File: config.mk
export PLATFORM = ihp-sg13g2
export DESIGN_NAME = ob_cmd_arb
export DESIGN_NICKNAME = d
export VERILOG_FILES = /design/src/rtl/ob_cmd_arb.sv
export SDC_FILE = /design/constraint.sdc
export NUM_CORES = 1
export LEC_CHECK = 0
export ABC_AREA = 0
export BUFFER_PORTS_ARGS = -buffer_cell sg13g2_buf_2
export CORE_MARGIN = 22
export CORE_UTILIZATION = 40
export CTS_BUF_LIST = sg13g2_buf_16
export DETAILED_ROUTE_END_ITERATION = 12
export PLACE_DENSITY = 0.79
export SYNTH_ARGS = -nofsm -noshare
export SYNTH_HDL_FRONTEND = slang
export SYNTH_SLANG_ARGS = --single-unit
File: constraint.sdc
create_clock -name clk -period 3.45 [get_ports clk]
set_input_delay 0.69 -clock clk [delete_from_list [all_inputs] [get_ports clk]]
set_output_delay 0.69 -clock clk [all_outputs]
set_load 0.005 [all_outputs]
File: src/rtl/ob_cmd_arb.sv
// ob_cmd_arb: round-robin arbiter granting N_CLIENTS command ports onto the single
// ob command interface, with an in-order tag FIFO steering ob responses back to their issuer.

package ob_pkg;
  localparam int unsigned CMD_W = 32;
  localparam int unsigned RSP_W = 32;
  typedef logic [CMD_W-1:0] cmd_t;
  typedef logic [RSP_W-1:0] rsp_t;
endpackage

module ob_cmd_arb #(
  parameter int unsigned N_CLIENTS   = 4,
  parameter int unsigned OUTSTANDING = 8
) (
  input  logic                                 clk,
  input  logic                                 rst,
  input  logic [N_CLIENTS-1:0]                 cl_cmd_vld,
  input  logic [N_CLIENTS*ob_pkg::CMD_W-1:0]   cl_cmd,
  output logic [N_CLIENTS-1:0]                 cl_cmd_rdy,
  output logic [N_CLIENTS-1:0]                 cl_rsp_vld,
  output logic [ob_pkg::RSP_W-1:0]             cl_rsp,
  input  logic [N_CLIENTS-1:0]                 cl_rsp_accept,
  output logic                                 ob_cmd_vld_r,
  output logic [ob_pkg::CMD_W-1:0]             ob_cmd_r,
  input  logic                                 ob_cmd_full_r,
  input  logic                                 ob_rsp_vld,
  input  logic [ob_pkg::RSP_W-1:0]             ob_rsp,
  output logic                                 ob_rsp_accept,
  output logic [$clog2(OUTSTANDING+1)-1:0]     outstanding_r,
  output logic                                 err_orphan_r
);

  localparam int unsigned CMD_W = ob_pkg::CMD_W;
  localparam int unsigned IDX_W = $clog2(N_CLIENTS);
  localparam int unsigned PTR_W = $clog2(OUTSTANDING);
  localparam int unsigned CNT_W = $clog2(OUTSTANDING+1);

  logic             ob_cmd_vld_q, ob_cmd_vld_d;
  logic [CMD_W-1:0] ob_cmd_q, ob_cmd_d;
  logic [IDX_W-1:0] rr_ptr_q, rr_ptr_d;
  logic [PTR_W-1:0] wr_ptr_q, wr_ptr_d;
  logic [PTR_W-1:0] rd_ptr_q, rd_ptr_d;
  logic [CNT_W-1:0] outstanding_q, outstanding_d;
  logic             err_orphan_q, err_orphan_d;
  logic [IDX_W-1:0] tag_q [OUTSTANDING];
  logic [IDX_W-1:0] tag_d [OUTSTANDING];

  logic             issue_ok;
  logic             found;
  logic [IDX_W:0]   cand;
  logic [IDX_W-1:0] gnt_idx;
  logic             push;
  logic             pop;
  logic             has_out;
  logic             orphan;
  logic [IDX_W-1:0] head;

  // Grants are also held off while rst is low, since no flop can capture a consumed command then.
  assign issue_ok = rst & ~ob_cmd_full_r & (outstanding_q < CNT_W'(OUTSTANDING));

  always_comb begin
    found   = 1'b0;
    gnt_idx = '0;
    cand    = '0;
    for (int unsigned i = 0; i < N_CLIENTS; i++) begin
      cand = {1'b0, rr_ptr_q} + (IDX_W+1)'(i);
      if (cand >= (IDX_W+1)'(N_CLIENTS)) begin
        cand = cand - (IDX_W+1)'(N_CLIENTS);
      end
      if (!found && cl_cmd_vld[cand[IDX_W-1:0]]) begin
        found   = 1'b1;
        gnt_idx = cand[IDX_W-1:0];
      end
    end
  end

  assign push = found & issue_ok;

  always_comb begin
    cl_cmd_rdy = '0;
    for (int unsigned i = 0; i < N_CLIENTS; i++) begin
      cl_cmd_rdy[i] = push & (gnt_idx == IDX_W'(i));
    end
  end

  assign head    = tag_q[rd_ptr_q];
  assign has_out = (outstanding_q != '0);
  assign orphan  = ob_rsp_vld & ~has_out;

  always_comb begin
    cl_rsp_vld = '0;
    for (int unsigned i = 0; i < N_CLIENTS; i++) begin
      cl_rsp_vld[i] = ob_rsp_vld & has_out & (head == IDX_W'(i));
    end
  end

  assign cl_rsp        = ob_rsp;
  // With nothing outstanding, ob is always accepted so a stray response drains.
  assign ob_rsp_accept = has_out ? cl_rsp_accept[head] : 1'b1;
  assign pop           = ob_rsp_vld & has_out & cl_rsp_accept[head];

  always_comb begin
    ob_cmd_vld_d  = push;
    ob_cmd_d      = ob_cmd_q;
    rr_ptr_d      = rr_ptr_q;
    wr_ptr_d      = wr_ptr_q;
    rd_ptr_d      = rd_ptr_q;
    outstanding_d = outstanding_q;
    err_orphan_d  = err_orphan_q | orphan;
    tag_d         = tag_q;

    if (push) begin
      ob_cmd_d       = cl_cmd[gnt_idx*CMD_W +: CMD_W];
      tag_d[wr_ptr_q] = gnt_idx;
      wr_ptr_d       = wr_ptr_q + PTR_W'(1);
      rr_ptr_d       = (gnt_idx == IDX_W'(N_CLIENTS-1)) ? '0 : gnt_idx + IDX_W'(1);
    end

    if (pop) begin
      rd_ptr_d = rd_ptr_q + PTR_W'(1);
    end

    case ({push, pop})
      2'b10:   outstanding_d = outstanding_q + CNT_W'(1);
      2'b01:   outstanding_d = outstanding_q - CNT_W'(1);
      default: outstanding_d = outstanding_q;
    endcase
  end

  always_ff @(posedge clk or negedge rst) begin
    if (!rst) begin
      ob_cmd_vld_q  <= 1'b0;
      ob_cmd_q      <= '0;
      rr_ptr_q      <= '0;
      wr_ptr_q      <= '0;
      rd_ptr_q      <= '0;
      outstanding_q <= '0;
      err_orphan_q  <= 1'b0;
      tag_q         <= '{default: '0};
    end else begin
      ob_cmd_vld_q  <= ob_cmd_vld_d;
      ob_cmd_q      <= ob_cmd_d;
      rr_ptr_q      <= rr_ptr_d;
      wr_ptr_q      <= wr_ptr_d;
      rd_ptr_q      <= rd_ptr_d;
      outstanding_q <= outstanding_d;
      err_orphan_q  <= err_orphan_d;
      tag_q         <= tag_d;
    end
  end

  assign ob_cmd_vld_r  = ob_cmd_vld_q;
  assign ob_cmd_r      = ob_cmd_q;
  assign outstanding_r = outstanding_q;
  assign err_orphan_r  = err_orphan_q;

endmodule

After elaboration in Yosys (flattened, before gate mapping)
Cells that the tools add are included.
Cells by class
  add/sub/neg operators: 12
  $mul: 0
  div/mod/pow operators: 0
  magnitude comparators: 13
  equality and inequality tests: 8
  shifts and indexed selects: 1
  muxes and demuxes: 31
  bitwise gates (word level): 19
  reduce and logical (&&, ||, !) cells: 11
Operator list (number)
  $shiftx 128x8->32: 1
  $mux 2: 12
  $bwmux 16: 1
  $lt 2x3->1 const B: 5
  $and 1x1->1: 14
  $bmux 1 s2: 5
  $eq 2x2->1 const B: 5
  $mux 1: 10
  $ge 3x3->1 const B: 3
  $ge 4x4->1 const B: 2
  $not 3->4: 2
  $pmux 4 s2: 1
  $sub 2x1->2 const B: 4
  $add 2x2->3 const B: 2
  $add 3x1->3 const B: 2
  $bmux 2 s3: 1
  $demux 2 s3: 1
  $eq 2x1->1 const B: 3
  $add 4x1->4 const B: 1
  $logic_and 1x1->1: 4
  $logic_not 2->1: 2
  $lt 4x1->1 const B: 1
  $lt 4x4->1 const B: 1
  $reduce_bool 4->1: 1
  other kinds (8): 11
Word-level totals
  register bits: 62
  bits in latches: 0
  RAM bits: 0
  ROM bits: 0
  input port bits: 172
  output and inout port bits: 79
  logic and storage cells: 110
  memories kept: 0

Logic depth before layout (Yosys ltp)
Gate-level depths: netlist of run 1.
  depth in word-level cells: 17
  mapped depth: 8
  depth with buffers taken out: 6

Worst setup path after synthesis of run 1
OpenSTA, ideal clock, no wires.
  path type: input-to-output
  start point: in cl_cmd_vld[3]
  end point: out cl_cmd_rdy[3]
  data arrival time: 1546 ps
  required time: 2760 ps
  setup slack: 1214 ps
  stages: 7
  path buffers: 3
  path through: nand2b_1 > nand2_1 > a221oi_1 > buf_4 > buf_4 > buf_2 > and3_1
On the way
  cells in the longest elaborated chain, start to end: 14
  elaborated cells on any way between the ends: 25
  classes of those cells: eq/ne (1); mux (16); bitwise (2); reduce/logical (6)
RTL lines
  start: declaration: RTL line 17  | input logic [N_CLIENTS-1:0] cl_cmd_vld,
  $bmux 1 s2: RTL line 70  | if (!found && cl_cmd_vld[cand[IDX_W-1:0]]) begin
  $mux 1 (implied by the code): RTL line 70
  $mux 1: RTL line 70
  $logic_not 1->1: RTL line 70
  $logic_and 1x1->1: RTL line 70
  $mux 1: RTL line 70
  $logic_not 1->1: RTL line 70
  $logic_and 1x1->1: RTL line 70
  $mux 1: RTL line 70
  $logic_not 1->1: RTL line 70
  $logic_and 1x1->1: RTL line 70
  $mux 2 / $mux 1 (equally long branches): RTL line 70
  $eq 2x2->1 / $and 1x1->1 (equally long branches): RTL line 82, 77
  $and 1x1->1 (*): RTL line 82  | cl_cmd_rdy[i] = push & (gnt_idx == IDX_W'(i));
  end: declaration: RTL line 19  | output logic [N_CLIENTS-1:0] cl_cmd_rdy,
Mark *: on every way between the ends. The rest lies on a longest branch, timed or not. The select of a mux whose other input is x is not followed.

Worst setup path in the final report of run 1
  start point: in cl_cmd_vld[3]
  end point: out cl_cmd_rdy[2]
Same word-level chain as after synthesis.

==> out/qor.yml, run 1 <==
outcome:
  status: "complete, but fails checks"
  violations: "max-fanout violations"
global_routing:
  grt_pass1_vias: 3287
  grt_pass1_wl_microns: 24000
  grt.overflow.total: 0
  grt_start_max_net_pins: 17
  grt_antenna_before_repair: 0
  gr-usage-all-layers: 0.0715
clock_tree:
  postCtsSetupBuffers: 0
  clockBufferDepth: 2
  ctsRootBufferMaster: "buf_16"
  clock_latency_ns: 0.21
  cts_tree: "done"
  numCtsBuffers: 17
  htree_levels: 4
  cts.sinks: 62
  clkTransAtPathRegs_ns: 0.02
  post_cts_resized: 0
  cts_hold_buf: 0
synth:
  synthesis.instances: 303
  yosysMostFrequentCell: "dfrbpq_1"
  synth_cell_types: 29
  syn_area_per_cell_sq_um: 22.6
  synth_common_cells: "dfrbpq_1, mux2_1, buf_1"
  synth_nets: 475
  syn_area_sq_um: 6850
  synth_top_area_cell: "dfrbpq_1"
  synth.yosys.seq_area_share: 0.444
  yosysTopAreaCellShare: 0.444
  synth_area_leaders: "dfrbpq_1, mux4_1, mux2_1"
  ys_ff_latch: 62
  yosys_warnings: 1
  ys.flop_type: "dfrbpq_1"
drt:
  wl_per_cell_microns: 33.7
  dr_total_vias: 2921
  vias_per_cell: 6.01
  dr.pass1.iters: 5
  antenna_left: 0
  drt_drc_violations_left: 0
  drt-total-wl_microns: 16400
  drt_iter0_markers: 130
placement:
  dp_hpwl_microns: 14200
  gp_congestion: 0.649
  port-buffer-count: 186
die:
  die-area_sq_um: 30600
  chipWidth_microns: 175
  coreArea_sq_um: 16800
  ios: 251
  nWellTaps: 0
  initial_core_util: 0.408
  rows: 34
  die_h_microns: 175
timing:
  max_freq_ghz: 0.403
  drv_fanout: 1
  fin_hold_ws_ns: 0.283
  final.setup.tns_ns: 0
  worst_pin_slew_ns: 0.474
  setup_viol: 0
  timing.final.crit_share: 0.719
  fin_worst_skew_ns: 0.00343
  rsz0062_at_grt: "false"
  hold_viol_final: 0
  slew_headroom: 0.811
  drv_slew: 0
  finalCriticalPeriod_ns: 2.48
power:
  peakVddDrop_uv: 4460
  p_per_area_nw_per_um2: 363
  power.leakage_nw: 559
cells_and_area:
  num-fill-cells: 882
  drive_gt1_frac: 0.422
  antennaDiodeCount: 0
  final_nets: 658
  syn_to_final_growth_pct: 32.1
worst_setup_path:
  r2r-end: "ob_cmd_r[19]"
  reg2reg_slack_ns: 1.48
  worst_path_max_delay_cell: "a221oi_1"
  cp_cell_sequence: "buf_2 -> nand2b_1 -> o21ai_1 -> a221oi_1 -> buf_2 -> nand2_1 -> nor2_1 -> buf_2"
  worstPathRequired_ns: 2.76
  rr_startpoint: "rr_ptr_q[1]"
  end_kind: "output pin"
  crit_buf_inv: 3
  arrival_ns: 1.79
  cp_max_fo: 8
  worst-setup-path-type: "input port to output pin"
  startpoint_type: "input port"
  cpMostUsedCell: "buf_2"
  slowest_delay_ns: 0.40
  crit_family: "compound AO/OA/AOI/OAI gates"
  r2r_cells: 8
min_path:
  hold_end: "err_orphan_r"
  min_path_cells: 1
  hp-start: "err_orphan_r"
  min_path_type: "flip-flop to flip-flop"
run:
  timing.max_cap.violations: 0
-- where the power goes --
group / internal [W] / total, W / switching, W
combinational: 0.000586 / 0.000917 / 0.000330
sequential: 0.00130 / 0.00141 / 0.000106
clock: 0.000711 / 0.000963 / 0.000252
total: 0.00260 / 0.00329 / 0.000687
-- flip-flops by register name, indices dropped and copies added (netlist names) --
register and flops:
err_orphan_r 1, ob_cmd_r 32, ob_cmd_vld_r 1, outstanding_r 4
rd_ptr_q 3, rr_ptr_q 2, tag_q 16, wr_ptr_q 3
-- routing by layer --
layer	wire [microns]	track usage
Metal2	8690	0.173
Metal3	7220	0.114
Metal4	480	0.00741
Metal5	6	0
-- cells in the final DEF, fill, tap and decap left out, drive strengths merged --
master and n:
or4 1, a21o 3, nand2 12, mux2 55, mux4 36, and2 3, nand2b 3, a21oi 3
or2 5, nor2b 3, nand3b 1, o21ai 4, nand3 6, a221oi 6, and3 1, dfrbpq 62
nor4 4, inv 8, buf 240, a22oi 1, and4 3, nor2 11, nand4 4, nor3 2
xnor2 9
-- cells by family (layout without fill, tap and decap cells) --
kind of cell,count (synthesis),in the layout,synth area share
muxes,91,91,0.346
buffers and inverters,65,248,0.0837
DFF,62,62,0.444
and+or+nand+nor,59,59,0.0784
AOI/OAI and AO/OA,17,17,0.0291
xor gates and xnor gates,9,9,0.0191
-- layout make-up --
class | instances | area, sq um | area share
clock buffer | 17 | 771 | 0.0852
clock inverter | 2 | 10.9 | 0.00120
inverter | 6 | 32.7 | 0.00361
multi-input combinational | 176 | 3240 | 0.358
sequential | 62 | 3040 | 0.336
timing repair buffer | 223 | 1960 | 0.217
-- per-stage QoR --
stage	util	area [sq um]	instances	setup slack, ns	total power, W
global route	0.539	9050	486	0.840	0.00341
CTS	0.539	9050	486	0.967	0.00331
global placement	0.493	8270	467	1.02	0.00232
detailed placement	0.493	8270	467	0.959	0.00234
floorplan	-	6850	303	1.21	0.00207
finish	0.539	9050	486	0.968	0.00329
-- worst max-delay path by stage --
stage / startpoint / end / slack, ns / cells past startpoint
2_1_floorplan: cl_cmd_vld[3] / cl_cmd_rdy[3] / 1.21 / 7
3_3_place_gp: cl_cmd_vld[3] / cl_cmd_rdy[2] / 1.02 / 8
3_5_place_dp: cl_cmd_vld[3] / ob_cmd_r[19] / 0.96 / 9
4_1_cts: cl_cmd_vld[3] / cl_cmd_rdy[2] / 0.97 / 8
5_1_grt: cl_cmd_vld[3] / cl_cmd_rdy[2] / 0.84 / 8
6_report: cl_cmd_vld[3] / cl_cmd_rdy[2] / 0.97 / 8
No activity file was read; power rests on OpenSTA's default activity.
==> run 2: changes to the inputs <==
ABC_AREA = 1   (was 0)
PLACE_DENSITY = 0.78   (was 0.79)
clock period = 2.4 ns   (was 3.45 ns; I/O delays follow)
==> run 2 against run 1 <==
The flow still finishes with violations (max-fanout violations); critical endpoint is now cl_cmd_rdy[1]; area after synthesis increased by 2.2%; die area rose by 1.6%; setup slack worse by 0.68 ns; first-iteration DRC count increased by 37%; cell count grew 41%; count of clock-buffer cells in the layout stayed put; register-to-register slack worse by 1.1 ns.
==> out/qor.yml, run 2 <==
outcome:
  status: "complete, but fails checks"  # unchanged
  violations: "max-fanout violations"  # unchanged
synth:
  synth_cell_types: 27  # was 29
  syn_area_sq_um: 7000  # was 6850 sq um
  synth.yosys.seq_area_share: 0.434  # was 0.444
  synth_nets: 663  # was 475
  synthesis.instances: 491  # was 303
  ys.flop_type: "dfrbpq_1"  # unchanged
  yosysTopAreaCellShare: 0.434  # was 0.444
  yosysMostFrequentCell: "dfrbpq_1"  # unchanged
  syn_area_per_cell_sq_um: 14.2  # was 22.6 sq um
  synth_top_area_cell: "dfrbpq_1"  # unchanged
  synth_common_cells: "dfrbpq_1, a21oi_1, a22oi_1, inv_1, nand2_1"  # was dfrbpq_1, mux2_1, buf_1
  yosys_warnings: 1  # unchanged
  synth_area_leaders: "dfrbpq_1, a22oi_1, a21oi_1"  # was dfrbpq_1, mux4_1, mux2_1
  ys_ff_latch: 62  # unchanged
die:
  die_h_microns: 176  # was 175 microns
  ios: 251  # unchanged
  rows: 34  # unchanged
  nWellTaps: 0  # unchanged
  die-area_sq_um: 31100  # was 30600 sq um
  initial_core_util: 0.412  # was 0.408
  coreArea_sq_um: 17000  # was 16800 sq um
  chipWidth_microns: 176  # was 175 microns
drt:
  wl_metal3_microns: 8940  # was 7220 microns
  drt_drc_violations_left: 0  # unchanged
  drt_iter0_markers: 178  # was 130
  drt-metal2-wl_microns: 9860  # was 8690 microns
  dr.pass1.iters: 4  # was 5
  dr_total_vias: 4172  # was 2921
  antenna_left: 0  # unchanged
  metal4_wirelength_microns: 684  # was 480 microns
  vias_per_cell: 6.08  # was 6.01
  dr.max_layer_used: "Metal5"  # unchanged
  wl_per_cell_microns: 28.4  # was 33.7 microns
  drt-total-wl_microns: 19500  # was 16400 microns
min_path:
  hp-start: "err_orphan_r"  # unchanged
  min_path_type: "flip-flop to flip-flop"  # unchanged
  min_path_cells: 1  # unchanged
worst_setup_path:
  critPathLaunch: "rr_ptr_q[0]"  # was cl_cmd_vld[3]
  end_kind: "output pin"  # unchanged
  startpoint_type: "flip-flop"  # was input port
  cp_cell_sequence: "buf_1 -> nand2_1 -> o21ai_1 -> nand2_1 -> nor2b_2 -> nand3_1 -> nor2_1 -> nor2_2 -> inv_2 -> nor2_2 -> nand2_1 -> inv_1 -> buf_2"  # was buf_2 -> nand2b_1 -> o21ai_1 -> a221oi_1 -> buf_2 -> nand2_1 -> nor2_1 -> buf_2
  cp_max_fo: 8  # unchanged
  reg2reg_slack_ns: 0.37  # was 1.48 ns
  arrival_ns: 1.63  # was 1.79 ns
  worst_path_max_delay_cell: "dfrbpq_1"  # was a221oi_1
  slowest_delay_ns: 0.22  # was 0.40 ns
  worstPathRequired_ns: 1.92  # was 2.76 ns
  r2r_cells: 14  # was 8
  cpMostUsedCell: "nand2_1"  # was buf_2
  rr_startpoint: "rd_ptr_q[0]"  # was rr_ptr_q[1]
  worst-setup-path-type: "flip-flop to output pin"  # was input port to output pin
cells_and_area:
  largest_reg_flops: 32  # unchanged
  antennaDiodeCount: 0  # unchanged
  final_nets: 858  # was 658
  syn_to_final_growth_pct: 32.7  # was 32.1%
  layout_commonest_cell: "buf_2"  # unchanged
  final_cell_mix: "buf_2, dfrbpq_1, a21oi_1"  # was buf_2, dfrbpq_1, mux2_1
  drive_gt1_frac: 0.340  # was 0.422
timing:
  max_freq_ghz: 0.474
  finalCriticalPeriod_ns: 2.11
  setup_viol: 0  # unchanged
  slew_headroom: 0.851  # was 0.811
  worst_pin_slew_ns: 0.373  # was 0.474 ns
  fin_worst_skew_ns: 0.00396  # was 0.00343 ns
  hold_viol_final: 0  # unchanged
  drv_slew: 0  # unchanged
  timing.final.crit_share: 0.878
  rsz0062_at_grt: "false"  # unchanged
  setup_slack_ns: 0.292  # was 0.968 ns
  drv_fanout: 1  # unchanged
  final.setup.tns_ns: 0  # unchanged
global_routing:
  grt.overflow.total: 0  # unchanged
  grt_pass1_vias: 4282  # was 3287
  grt_start_max_net_pins: 17  # unchanged
  grt_pass1_wl_microns: 29200  # was 24000 microns
  gr-usage-all-layers: 0.0850  # was 0.0715
  grt_antenna_before_repair: 0  # unchanged
clock_tree:
  cts_hold_buf: 0  # unchanged
  ctsRootBufferMaster: "buf_16"  # unchanged
  clockBufferDepth: 2  # unchanged
  cts_tree: "done"  # unchanged
  clkTransAtPathRegs_ns: 0.02  # about the same
  postCtsSetupBuffers: 0  # unchanged
  clock_latency_ns: 0.21  # about the same
  cts.sinks: 62  # unchanged
  post_cts_resized: 0  # unchanged
  htree_levels: 4  # unchanged
  numCtsBuffers: 17  # unchanged
placement:
  dp_worst_setup_slack_ns: 0.263  # was 0.959 ns
  gp_congestion: 0.664  # was 0.649
  port-buffer-count: 186  # unchanged
  dp_hpwl_microns: 16500  # was 14200 microns
run:
  timing.max_cap.violations: 0  # unchanged
==> run 2: changes by cell type after synthesis, moves of 16 or more <==
cell / before / now
and2_1: 3 / 19
nand3_1: 6 / 25
nand2_1: 12 / 45
mux4_1: 36 / 0
mux2_1: 55 / 0
a22oi_1: 1 / 46
nor2_1: 11 / 31
a21oi_1: 3 / 49
inv_1: 6 / 46
==> run 2: final cells by class <==
| cell class | instances | area (sq um) |
|---|---|---|
| fill | 928 | 7680 |
| multi-input combinational | 318 | 3100 |
| sequential | 62 | 3040 |
| timing repair buffer | 235 | 2060 |
| clock buffer | 17 | 771 |
| inverter | 52 | 305 |
| clock inverter | 2 | 10.9 |
==> run 2: kinds of logic after synthesis <==
logic type      synth area share
simple gates               0.204
compound gates             0.218
buf+inv                    0.123
flops                      0.434
xor+xnor                  0.0208
==> run 2: critical path: cells and delay by family, from the launching register on <==
| kind | cells | cell delay, ns |
|---|---|---|
| AOI/OAI and AO/OA | 1 | 0.08 |
| and+or+nand+nor | 8 | 0.73 |
| DFF | 1 | 0.22 |
| buffers and inverters | 4 | 0.38 |
==> run 2: metal layers <==
metal	up-vias	track usage
Metal1	2091	-
Metal2	1939	0.209
Metal3	140	0.139
Metal4	2	0.000732
Metal5	-	0
==> run 2: final timing paths <==
kind / endpoint
min in group asynchronous: ob_cmd_r[24]
setup reg to reg: outstanding_r[2]
hold / removal: err_orphan_r
setup / recovery: cl_cmd_rdy[1]
hold reg to reg: err_orphan_r
max in group asynchronous: ob_cmd_r[28]
==> run 2: per-stage QoR <==
step           cell area, sq um  cells  utilization  hold slack [ns]
4_1_cts                    9290    686        0.547            0.284
3_5_place_dp               8500    667        0.501            0.277
6_report                   9290    686        0.547            0.279
5_1_grt                    9290    686        0.547            0.292
2_1_floorplan              7000    491            -            0.268
3_3_place_gp               8500    667        0.501            0.272
Power of run 2 is left out: the tool's default activity adds up to more than one toggle a clock period on the data nets, which glitch-free logic cannot reach.
==> run 3: changes to the inputs <==
RECOVER_POWER = 50   (was unset)
==> run 3 against run 2 <==
The flow still finishes with violations (max-fanout violations); critical path type unchanged; first-iteration DRC count increased by 14%; via count decreased by 0.70%; critical path depth unchanged; largest cell class unchanged; clock skew about the same.
==> out/qor.yml, run 3 (synthesized netlist as in run 2, its figures left out) <==
outcome:
  status: "complete, but fails checks"  # unchanged
  violations: "max-fanout violations"  # unchanged
clock_tree:
  clockBufferDepth: 2  # unchanged
  numCtsBuffers: 17  # unchanged
  post_cts_resized: 0  # unchanged
  clkTransAtPathRegs_ns: 0.02  # about the same
  postCtsSetupBuffers: 0  # unchanged
  cts_hold_buf: 0  # unchanged
  clock_latency_ns: 0.21  # about the same
  htree_levels: 4  # unchanged
  cts_tree: "done"  # unchanged
  ctsRootBufferMaster: "buf_16"  # unchanged
  cts.sinks: 62  # unchanged
placement:
  gp_congestion: 0.664  # unchanged
  placed_cells: 667  # unchanged
  port-buffer-count: 186  # unchanged
  dpl_cell_area_sq_um: 8500  # unchanged
  dp_hpwl_microns: 16500  # unchanged
die:
  chipWidth_microns: 176  # unchanged
  coreArea_sq_um: 17000  # unchanged
  ios: 251  # unchanged
  die-area_sq_um: 31100  # unchanged
  rows: 34  # unchanged
  die_h_microns: 176  # unchanged
  nWellTaps: 0  # unchanged
  initial_core_util: 0.412  # unchanged
timing:
  max_freq_ghz: 0.475  # was 0.474 GHz
  finalCriticalPeriod_ns: 2.10  # was 2.11 ns
  fin_worst_skew_ns: 0.00394  # was 0.00396 ns
  hold_viol_final: 0  # unchanged
  drv_slew: 0  # unchanged
  fin_hold_ws_ns: 0.277  # was 0.279 ns
  setup_viol: 0  # unchanged
  timing.final.crit_share: 0.877  # was 0.878
  rsz0062_at_grt: "false"  # unchanged
  worst_pin_slew_ns: 0.394  # was 0.373 ns
  final.setup.tns_ns: 0  # unchanged
  slew_headroom: 0.843  # was 0.851
  drv_fanout: 1  # unchanged
drt:
  antenna_left: 0  # unchanged
  drt-total-wl_microns: 19400  # was 19500 microns
  dr.pass1.iters: 4  # unchanged
  drt_drc_violations_left: 0  # unchanged
  dr_total_vias: 4143  # was 4172
  wl_per_cell_microns: 28.3  # was 28.4 microns
  vias_per_cell: 6.04  # was 6.08
  drt_iter0_markers: 203  # was 178
cells_and_area:
  syn_to_final_growth_pct: 31.7  # was 32.7%
  finalNonFillerCells: 686  # unchanged
  final_cell_mix: "buf_2, buf_1, dfrbpq_1"  # was buf_2, dfrbpq_1, a21oi_1
  antennaDiodeCount: 0  # unchanged
  largest_reg_flops: 32  # unchanged
  final_cell_area_sq_um: 9220  # was 9290 sq um
  final_nets: 858  # unchanged
  layout_commonest_cell: "buf_2"  # unchanged
  drive_gt1_frac: 0.283  # was 0.340
worst_setup_path:
  end_kind: "output pin"  # unchanged
  arrival_ns: 1.62  # was 1.63 ns
  startpoint_type: "flip-flop"  # unchanged
  r2r_cells: 14  # unchanged
  critPathLaunch: "rr_ptr_q[0]"  # unchanged
  rr_startpoint: "rd_ptr_q[0]"  # unchanged
  worst-setup-path-type: "flip-flop to output pin"  # unchanged
  worstPathRequired_ns: 1.92  # about the same
  cp_max_fo: 8  # unchanged
run:
  timing.max_cap.violations: 0  # unchanged
global_routing:
  gr-usage-all-layers: 0.0850  # unchanged
  grt.overflow.total: 0  # unchanged
  grt_start_max_net_pins: 17  # unchanged
  grt_antenna_before_repair: 0  # unchanged
  grt_pass1_wl_microns: 29200  # unchanged
  grt_pass1_vias: 4282  # unchanged
min_path:
  min_path_type: "flip-flop to flip-flop"  # unchanged
  min_path_cells: 1  # unchanged
  hp-start: "err_orphan_r"  # unchanged
[run 3: cell count changes in the layout (fill, tap and decap cells not counted)]
cell / delta
buf_2: -39
buf_1: +39
[run 3: worst max-delay path, stage by stage (launching register included)]
cell and delay [ns]:
dfrbpq_1 0.22, buf_1 0.18, nand2_1 0.08, o21ai_1 0.08
nand2_1 0.12, nor2b_2 0.12, nand3_1 0.06, nor2_1 0.06
nor2_2 0.15, inv_2 0.07, nor2_2 0.06, nand2_1 0.07
inv_1 0.05, buf_2 0.08
[run 3: through the flow]
step,utilization,setup WS (ns)
2_1_floorplan,-,0.485
3_3_place_gp,0.501,0.380
3_5_place_dp,0.501,0.263
4_1_cts,0.547,0.284
5_1_grt,0.543,0.117
6_report,0.543,0.296
[run 3: final cells by class]
class,instances,area (sq um)
Multi-Input combinational cell,318,3100
Timing Repair Buffer,235,1990
Clock inverter,2,10.9
Fill cell,949,7750
Inverter,52,305
Sequential cell,62,3040
Clock buffer,17,771
[run 3: worst paths after layout]
check,slack (ns),endpoint
max,0.30,cl_cmd_rdy[1]
min,0.28,err_orphan_r
max reg2reg,0.35,outstanding_r[2]
min reg2reg,0.28,err_orphan_r
max in group asynchronous,1.00,ob_cmd_r[28]
min in group asynchronous,0.69,ob_cmd_r[24]
[run 3: layer usage]
layer | wire, microns | global-route usage
Metal2 | 9810 | 0.209
Metal3 | 8920 | 0.139
Metal4 | 709 | 0.000732
Metal5 | 8 | 0
Power of run 3 is left out for the same reason.
